<file path="config.mk">
export PLATFORM = ihp-sg13g2
export DESIGN_NAME = exu_issue_ctrl
export DESIGN_NICKNAME = d
export VERILOG_FILES = /design/src/rtl/exu_iss_pkg.sv /design/src/rtl/exu_scoreboard.sv /design/src/rtl/exu_issue_ctrl.sv
export SDC_FILE = /design/constraint.sdc
export NUM_CORES = 1
export LEC_CHECK = 0
export ABC_CLOCK_PERIOD_IN_PS = 1500
export BUFFER_PORTS_ARGS = -buffer_cell sg13g2_buf_2
export CAP_MARGIN = 20
export CORE_MARGIN = 25
export CORE_UTILIZATION = 49
export DETAILED_ROUTE_END_ITERATION = 6
export PLACE_DENSITY_LB_ADDON = 0.2
export SLEW_MARGIN = 30
export SYNTH_ARGS = -nofsm -noshare
export SYNTH_HDL_FRONTEND = slang
export SYNTH_SLANG_ARGS = --single-unit
</file>
<file path="constraint.sdc">
create_clock -name clk -period 1.5 [get_ports clk]
set_clock_uncertainty 0.05 [all_clocks]
set_input_delay 0.075 -clock clk [delete_from_list [all_inputs] [get_ports clk]]
set_output_delay 0.075 -clock clk [all_outputs]
set_load 0.1 [all_outputs]
</file>
<file path="src/rtl/exu_iss_pkg.sv">
// Shared types and default sizing for the execution-unit issue controller.
package exu_iss_pkg;

  localparam int unsigned CHN_NUM_DEF = 5;
  localparam int unsigned MAX_OUT_DEF = 2;
  localparam int unsigned GPR_NUM_DEF = 32;

  typedef enum logic [1:0] {
    StRun   = 2'd0,
    StDrain = 2'd1,
    StDone  = 2'd2
  } iss_state_e;

endpackage

</file>
<file path="src/rtl/exu_scoreboard.sv">
// GPR pending-write scoreboard: one set port, one clear port per channel, three lookups.
module exu_scoreboard
  import exu_iss_pkg::*;
#(
  parameter int unsigned GPR_NUM  = GPR_NUM_DEF,
  parameter int unsigned CHN_NUM  = CHN_NUM_DEF,
  localparam int unsigned GPR_W   = $clog2(GPR_NUM)
) (
  input  logic                     clk_i,
  input  logic                     rst_ni,
  input  logic                     set_vld_i,
  input  logic [GPR_W-1:0]         set_idx_i,
  input  logic [CHN_NUM-1:0]       clr_vld_i,
  input  logic [CHN_NUM*GPR_W-1:0] clr_idx_i,
  input  logic [GPR_W-1:0]         rs1_idx_i,
  input  logic [GPR_W-1:0]         rs2_idx_i,
  input  logic [GPR_W-1:0]         rd_idx_i,
  output logic                     rs1_pend_o,
  output logic                     rs2_pend_o,
  output logic                     rd_pend_o
);

  logic [GPR_NUM-1:0] pend_q, pend_d;

  // Clears first so a same-cycle set to the same register wins; r0 is never pending.
  always_comb begin
    pend_d = pend_q;
    for (int unsigned c = 0; c < CHN_NUM; c++) begin
      if (clr_vld_i[c]) begin
        pend_d[clr_idx_i[c*GPR_W +: GPR_W]] = 1'b0;
      end
    end
    if (set_vld_i) begin
      pend_d[set_idx_i] = 1'b1;
    end
    pend_d[0] = 1'b0;
  end

  always_ff @(posedge clk_i) begin
    if (!rst_ni) begin
      pend_q <= '0;
    end else begin
      pend_q <= pend_d;
    end
  end

  assign rs1_pend_o = pend_q[rs1_idx_i];
  assign rs2_pend_o = pend_q[rs2_idx_i];
  assign rd_pend_o  = pend_q[rd_idx_i];

endmodule

</file>
<file path="src/rtl/exu_issue_ctrl.sv">
// Issue controller: hazard check against the GPR scoreboard, per-channel credit limit, drain FSM.
module exu_issue_ctrl
  import exu_iss_pkg::*;
#(
  parameter int unsigned CHN_NUM = CHN_NUM_DEF,
  parameter int unsigned MAX_OUT = MAX_OUT_DEF,
  parameter int unsigned GPR_NUM = GPR_NUM_DEF,
  localparam int unsigned GPR_W  = $clog2(GPR_NUM),
  localparam int unsigned CHN_W  = (CHN_NUM > 1) ? $clog2(CHN_NUM) : 1
) (
  input  logic                     clk,
  input  logic                     rst_n,
  input  logic                     req_vld,
  output logic                     req_rdy,
  input  logic [CHN_W-1:0]         req_chn,
  input  logic [GPR_W-1:0]         req_rs1,
  input  logic [GPR_W-1:0]         req_rs2,
  input  logic                     req_rs1_use,
  input  logic                     req_rs2_use,
  input  logic [GPR_W-1:0]         req_rd,
  input  logic                     req_rd_wr,
  input  logic                     fl_vld,
  output logic [CHN_NUM-1:0]       iss_vld,
  input  logic [CHN_NUM-1:0]       iss_rdy,
  input  logic [CHN_NUM-1:0]       cmp_vld,
  input  logic [CHN_NUM*GPR_W-1:0] cmp_rd,
  input  logic                     drain_req,
  output logic                     drain_done,
  output logic                     err,
  output logic [31:0]              stall_cnt
);

  localparam int unsigned CNT_W = $clog2(MAX_OUT + 1);
  localparam logic [CNT_W-1:0] CntMax = CNT_W'(MAX_OUT);

  iss_state_e         state_q, state_d;
  logic [CNT_W-1:0]   cnt_q [CHN_NUM];
  logic [CNT_W-1:0]   cnt_d [CHN_NUM];
  logic               err_q, err_d;
  logic [31:0]        stall_q, stall_d;

  logic               chn_ok;
  logic [CHN_W-1:0]   chn_idx;
  logic               rs1_pend, rs2_pend, rd_pend;
  logic               hazard, can_iss, issue, all_idle;
  logic [CHN_NUM-1:0] inc_vec;

  exu_scoreboard #(
    .GPR_NUM(GPR_NUM),
    .CHN_NUM(CHN_NUM)
  ) u_scoreboard (
    .clk_i     (clk),
    .rst_ni    (rst_n),
    .set_vld_i (issue & req_rd_wr),
    .set_idx_i (req_rd),
    .clr_vld_i (cmp_vld),
    .clr_idx_i (cmp_rd),
    .rs1_idx_i (req_rs1),
    .rs2_idx_i (req_rs2),
    .rd_idx_i  (req_rd),
    .rs1_pend_o(rs1_pend),
    .rs2_pend_o(rs2_pend),
    .rd_pend_o (rd_pend)
  );

  // Out-of-range channels are steered to 0 for indexing; chn_ok masks the result.
  assign chn_ok  = 32'(req_chn) < CHN_NUM;
  assign chn_idx = chn_ok ? req_chn : '0;
  assign hazard  = (req_rs1_use & rs1_pend) | (req_rs2_use & rs2_pend) | (req_rd_wr & rd_pend);
  assign can_iss = rst_n & req_vld & ~fl_vld & ~hazard & chn_ok &
                   (cnt_q[chn_idx] < CntMax) & (state_q == StRun);

  always_comb begin
    for (int unsigned i = 0; i < CHN_NUM; i++) begin
      iss_vld[i] = can_iss & (chn_idx == CHN_W'(i));
    end
  end

  assign inc_vec = iss_vld & iss_rdy;
  assign issue   = |inc_vec;
  // Flushed and bad-channel requests are consumed without issuing.
  assign req_rdy = fl_vld | (req_vld & ~chn_ok) | issue;

  always_comb begin
    err_d    = err_q | (req_vld & ~chn_ok);
    stall_d  = stall_q;
    all_idle = 1'b1;
    for (int unsigned i = 0; i < CHN_NUM; i++) begin
      cnt_d[i] = cnt_q[i];
      all_idle = all_idle & (cnt_q[i] == '0);
      if (cmp_vld[i] && (cnt_q[i] == '0)) begin
        err_d = 1'b1;
      end
      if (inc_vec[i] && !cmp_vld[i]) begin
        cnt_d[i] = cnt_q[i] + 1'b1;
      end else if (!inc_vec[i] && cmp_vld[i] && (cnt_q[i] != '0)) begin
        cnt_d[i] = cnt_q[i] - 1'b1;
      end
    end
    if (req_vld && !fl_vld && hazard && (stall_q != 32'hFFFF_FFFF)) begin
      stall_d = stall_q + 32'd1;
    end

    state_d = state_q;
    unique case (state_q)
      StRun:   if (drain_req) state_d = StDrain;
      StDrain: if (all_idle) state_d = StDone;
      StDone:  state_d = StRun;
      default: state_d = StRun;
    endcase
  end

  always_ff @(posedge clk) begin
    if (!rst_n) begin
      state_q <= StRun;
      err_q   <= 1'b0;
      stall_q <= '0;
      for (int unsigned i = 0; i < CHN_NUM; i++) begin
        cnt_q[i] <= '0;
      end
    end else begin
      state_q <= state_d;
      err_q   <= err_d;
      stall_q <= stall_d;
      cnt_q   <= cnt_d;
    end
  end

  assign drain_done = (state_q == StDone);
  assign err        = err_q;
  assign stall_cnt  = stall_q;

endmodule

</file>
==> results of run 1 <==
worst max-delay path: cells and delay by family (launching register included):
family / cells / cell delay [ns]
simple gates: 4 / 0.65
compound gates: 2 / 0.35
buf+inv: 2 / 0.23
flops: 1 / 0.20
mux: 1 / 0.12
sequential cells by signal, summed over array words and instances, names as in the netlist:
| name | count |
|---|---|
| stall_cnt | 32 |
| u_scoreboard.pend_q | 31 |
| cnt_q | 10 |
| state_q | 2 |
| err | 1 |
synthesized netlist by cell type, drive strengths merged:
cell	count	area (um2)
buf	86	927
mux2	24	435
nand4	32	348
xor2	3	43.5
or4	1	14.5
a22oi	57	618
and4	9	131
xnor2	4	58.1
nor2b	19	172
nand2	64	464
or2	2	18.1
nand3	45	408
nor3	37	336
a21o	2	25.4
mux4	16	610
nor4	13	174
and3	13	165
tiehi	1	7.26
nand2b	15	142
inv	57	312
dfrbpq	76	3720
or3	22	279
nand3b	12	152
o21ai	64	581
and2	28	254
a21oi	65	595
a221oi	16	232
nor2	29	218
what timing repair did:
| item | in CTS | in global routing |
|---|---|---|
| resized for setup | 31 | 27 |
| endpoints found under the hold margin | 3 | 0 |
| setup buffers | 19 | 13 |
| pin swaps | 31 | 33 |
| hold buffers | 4 | 0 |
| setup endpoints to repair | 79 | 79 |
kinds of logic (layout without fill, tap and decap cells):
| group | count (synthesis) | after routing | share of synthesized area |
|---|---|---|---|
| simple gates | 341 | 341 | 0.286 |
| buf+inv | 143 | 398 | 0.108 |
| compound gates | 204 | 204 | 0.179 |
| other cells | 1 | 76 | 0.000634 |
| flops | 76 | 76 | 0.325 |
| mux | 40 | 40 | 0.0913 |
| xor+xnor | 7 | 7 | 0.00888 |
through the flow:
step	setup WS (ns)	instances	setup TNS, ns
final	-0.472	1142	-22.07
after floorplan	-0.401	887	-12.83
after detailed placement	-0.370	1090	-22.14
after CTS	-0.471	1135	-23.06
after global routing	-0.567	1142	-30.39
after global placement	-0.286	1090	-19.52
worst paths after layout:
kind / from / to / slack [ns] / depth (start not counted)
worst min register to register: cnt_q[6] / cnt_q[7] / 0.27 / 2
worst max-delay path: u_scoreboard.pend_q[12] / iss_vld[1] / -0.47 / 9
worst max register to register: u_scoreboard.pend_q[12] / cnt_q[4] / -0.35 / 12
worst min-delay path: cmp_vld[3] / cnt_q[2] / 0.03 / 3
routing by layer:
metal	share of wire	track usage	vias to the layer above
Metal1	-	-	3587
Metal2	0.49	0.232	3206
Metal3	0.45	0.159	255
Metal4	0.053	0.00444	8
Metal5	0.0016	0	-
report_power, final:
| group | total, mW | internal, mW | switching (mW) |
|---|---|---|---|
| clock network | 2.42 | 1.69 | 0.730 |
| registers | 2.76 | 2.75 | 0.00266 |
| logic | 0.588 | 0.258 | 0.329 |
area by class of cell:
class                      count  share of cell area
clock buffer                  28              0.0541
clock inverter                 4             0.00142
inverter                      57              0.0204
multi-input combinational    592               0.433
sequential                    76               0.246
tie                           76              0.0360
timing repair buffer         309               0.209
==> run summary, run 1 <==
Boundary Pins -> 101
Relative slew margins -> 0.822
Placed Area -> 0.0139 mm2
most frequent cells in the layout -> 170 x buf_1, 116 x buf_2, 76 x tiehi, 64 x o21ai_1, 62 x nand2_1
Peak Freq -> 507 MHz
Initial Utilization -> 0.498
CTS tree -> built
Metal2 wire length -> 15100 um
DP Wirelength -> 24500 um
CP arrival -> 1.85 ns
area delta synth->final -> 33.8%
Die Height -> 203 um
max-fanout violation count -> 1
FF+latch area -> 0.00377 mm2
H-tree depth -> 4
DR vias -> 7056
final setup margin -> -0.472 ns
data required time of the critical path -> 1.37 ns
crit start category -> flip-flop
drt wl/cell -> 27.0 um
largest net degree at the start of global routing -> 17
residual DRC count -> 0
Post-Syn Area per Cell -> 14.1 um2
Metal3 WL post-DR -> 14000 um
Worst-Margin Slew -> 0.445 ns
vias in the first global route -> 7057
failing checks -> max-fanout violations, negative setup slack
die width -> 203 um
Post-Synthesis Cells -> 812
final net count -> 1190
Multi-input gate area -> 0.00663 mm2
fin crit share -> 1.31
critical setup path kind -> flip-flop to primary output
CP max-delay cell -> or4_1
WL final -> 30800 um
crit end category -> primary output
count of state elements after synthesis -> 76
P_leak -> 563 nW
initial antenna violation count -> 0
Final Hold Fails -> 0
Max VDD drop -> 0.0108 V
worst skew pair latency -> 0.30 ns
antenna cell count -> 0
GRT overflow -> 0
Max Cap Viol -> 0
wire length of the first global-routing pass -> 46800 um
Post-Layout Inst Area -> 0.0153 mm2
Final Core Density -> 0.666
Clock transition at path regs -> 0.03 ns
worst hold path type -> primary input to flip-flop
Tmin final -> 1.97 ns
port bufs -> 100
final setup violating endpoints -> 79
placer congestion estimate -> 0.533
clk root buf -> buf_8
layout cell share with drive strength beyond 1 -> 0.194
clk sinks -> 76
wire length on Metal4 -> 1630 um
Final Max Tran Viols -> 0
cell row count -> 40
Die ar. -> 0.0411 mm2
cts bufs inserted -> 17
via-per-instance ratio -> 6.18
clk buf depth -> 2
sequential area share after synthesis -> 0.325
Power Total -> 5.76 mW
most common cell after layout, fill and taps aside -> buf_1
pwr dens -> 376 mW/mm2
Filler cells -> 1231
Pre-Repair DR Iteration Count -> 4
Core Region -> 0.0230 mm2
critical path peak fanout -> 4
# Taps -> 0
crit-path cells -> mux2_1 -> nand2b_1 -> nand4_1 -> a221oi_1 -> a21oi_2 -> buf_8 -> or4_1 -> nor3_2 -> buf_16
GRT Total Usage -> 0.0970
Synth Warn # -> 1
CP max stage delay -> 0.29 ns
outcome -> complete, but fails checks
DRT antenna net count -> 0
RSZ-0062 raised after global routing -> true
post-synth cell types -> 37
WHS -> 0.0328 ns
Synth Cell Area -> 0.0114 mm2
drt first-iter violations -> 652
Power figures use the tool's default switching activity.
==> inputs of run 2 (changes only) <==
--- a/config.mk
+++ b/config.mk
@@ -9,7 +9,7 @@
 export BUFFER_PORTS_ARGS = -buffer_cell sg13g2_buf_2
 export CAP_MARGIN = 20
 export CORE_MARGIN = 25
-export CORE_UTILIZATION = 49
+export CORE_UTILIZATION = 54
 export DETAILED_ROUTE_END_ITERATION = 6
 export PLACE_DENSITY_LB_ADDON = 0.2
 export SLEW_MARGIN = 30
==> run 2 against run 1 <==
Against the previous run:
- the run still ends with max-fanout violations, negative setup slack unresolved
- critical path depth unchanged
- core utilization rose by 5.2 points
- global-route usage is 0.98 points higher
- fmax is 1.3% lower
- clock power about the same
- combinational power decreased by 2%
- total power is 0.55% lower
- sequential share of layout area is 0.52 points higher
- flip-flop and latch count unchanged
- die area is 7.0% lower
- non-clock buffer count decreased by 22
- largest power group unchanged
==> run summary, run 2 (synthesis gave the netlist of run 1 again) <==
outcome -> complete, but fails checks
failing checks -> max-fanout violations, negative setup slack
max-fanout violation count -> 1
hold path startpoint -> cmp_vld[3]
post-placement setup slack -> -0.416 ns
critical path peak fanout -> 7
Crit Reg-Reg Endpoint -> stall_cnt[16]
clk root buf -> buf_8
Multi-input gate area -> 0.00660 mm2
most frequent cells in the layout -> 147 x buf_1, 119 x buf_2, 76 x tiehi, 64 x o21ai_1, 63 x a21oi_1
RSZ-0062 raised after global routing -> true
drt wl/cell -> 28.2 um
cell row count -> 38
Boundary Pins -> 101
Tmin final -> 2.00 ns
Max VDD drop -> 0.00592 V
DR vias -> 7478
Worst-Margin Slew -> 0.417 ns
Final Max Tran Viols -> 0
GRT Total Usage -> 0.107
Power Total -> 5.73 mW
P_leak -> 464 nW
layout cell share with drive strength beyond 1 -> 0.186
Filler cells -> 987
WL final -> 31500 um
crit start category -> flip-flop
DRT antenna net count -> 0
worst hold path type -> primary input to flip-flop
Sw Share -> 0.183
Worst R2R Path Depth -> 14
crit end category -> primary output
fin crit share -> 1.33
data required time of the critical path -> 1.37 ns
initial antenna violation count -> 0
die width -> 196 um
CP arrival -> 1.87 ns
max FFs per register -> 32
Comb power frac -> 0.100
reg2reg start -> u_scoreboard.pend_q[13]
clk buf depth -> 2
Clk pwr share -> 0.419
worst skew pair latency -> 0.29 ns
Final Hold Fails -> 0
via-per-instance ratio -> 6.68
Core Region -> 0.0208 mm2
CTS tree -> built
wire length of the first global-routing pass -> 48100 um
Peak Freq -> 501 MHz
cts bufs inserted -> 17
critical setup path kind -> flip-flop to primary output
Die ar. -> 0.0383 mm2
Clock transition at path regs -> 0.03 ns
drt first-iter violations -> 823
antenna cell count -> 0
clk sinks -> 76
Relative slew margins -> 0.834
Int Power -> 4.68 mW
Reg2Reg Setup Slack -> -0.33 ns
Max Cap Viol -> 0
pwr dens -> 384 mW/mm2
area delta synth->final -> 30.5%
P_sw -> 1.05 mW
placer congestion estimate -> 0.544
Pre-Repair DR Iteration Count -> 4
final setup margin -> -0.497 ns
Worst Hold Endpoint -> cnt_q[2]
port bufs -> 100
DP Wirelength -> 24600 um
vias in the first global route -> 7197
Die Height -> 196 um
H-tree depth -> 4
most common cell after layout, fill and taps aside -> buf_1
Flop pwr share -> 0.481
FF+latch area -> 0.00375 mm2
Hold Path Depth -> 3
final net count -> 1168
largest net degree at the start of global routing -> 17
final setup violating endpoints -> 79
GRT overflow -> 0
Initial Utilization -> 0.550
residual DRC count -> 0
# Taps -> 0
run 2: changes by cell type in the layout (fill, tap and decap cells not counted), sizes merged:
cell  previous run  this run
buf            333       311
run 2: area by class of cell:
cell class,count,share of cell area
multi-input cells,592,0.442
flip-flops and latches,76,0.251
repair buffers,287,0.192
clock buffers,28,0.0555
tie cells,76,0.0369
inverters,57,0.0209
clock inverters,4,0.00146
run 2: worst max-delay path by stage:
| stage | from | to | slack [ns] | cells past startpoint |
|---|---|---|---|---|
| after floorplan | stall_cnt[9] | stall_cnt[30] | -0.40 | 11 |
| after global placement | req_rd[0] | cnt_q[2] | -0.38 | 12 |
| after detailed placement | req_rd[0] | cnt_q[2] | -0.42 | 12 |
| after CTS | u_scoreboard.pend_q[9] | iss_vld[1] | -0.53 | 10 |
| after global routing | u_scoreboard.pend_q[4] | iss_vld[1] | -0.62 | 10 |
| final | u_scoreboard.pend_q[6] | iss_vld[1] | -0.50 | 9 |
run 2: metal layers:
metal / vias to the layer above / wire [um] / GRT usage
Metal2: 3417 / 15900 / 0.280
Metal5: - / 173 / 0
Metal4: 26 / 2840 / 0.00867
Metal3: 489 / 12600 / 0.153
Metal1: 3546 / - / -
run 2: power groups by stage:
stage	Sequential (mW)	Combinational (mW)	Clock [mW]
floorplan	2.79	0.378	0
global placement	2.78	0.507	0
detailed placement	2.78	0.523	0
CTS	2.76	0.550	2.42
global route	2.76	0.613	2.51
finish	2.76	0.574	2.40
run 2: what timing repair did:
item / 4_1_cts / 5_1_grt
pin swaps: 16 / 17
endpoints found under the setup margin: 79 / 79
hold buffers: 4 / 0
endpoints found under the hold margin: 3 / 0
resized for setup: 28 / 9
setup buffers: 8 / 4
run 2: worst max-delay path, stage by stage, from the launching register on:
cell,delay (ns)
dfrbpq_1,0.23
mux4_1,0.23
mux2_1,0.13
nor3_1,0.12
nor4_2,0.07
buf_2,0.12
buf_8,0.10
or4_1,0.28
nor3_2,0.16
buf_16,0.14
run 2: stage by stage:
stage	util	area, um2	TNS (ns)	cells	hold slack (ns)
6_report	0.717	14900	-22.71	1120	0.0224
2_1_floorplan	-	12300	-12.83	887	0.182
4_1_cts	0.713	14800	-23.10	1116	0.0102
5_1_grt	0.717	14900	-31.66	1120	0.0143
3_5_place_dp	0.659	13700	-26.18	1073	0.266
3_3_place_gp	0.659	13700	-21.21	1073	0.247
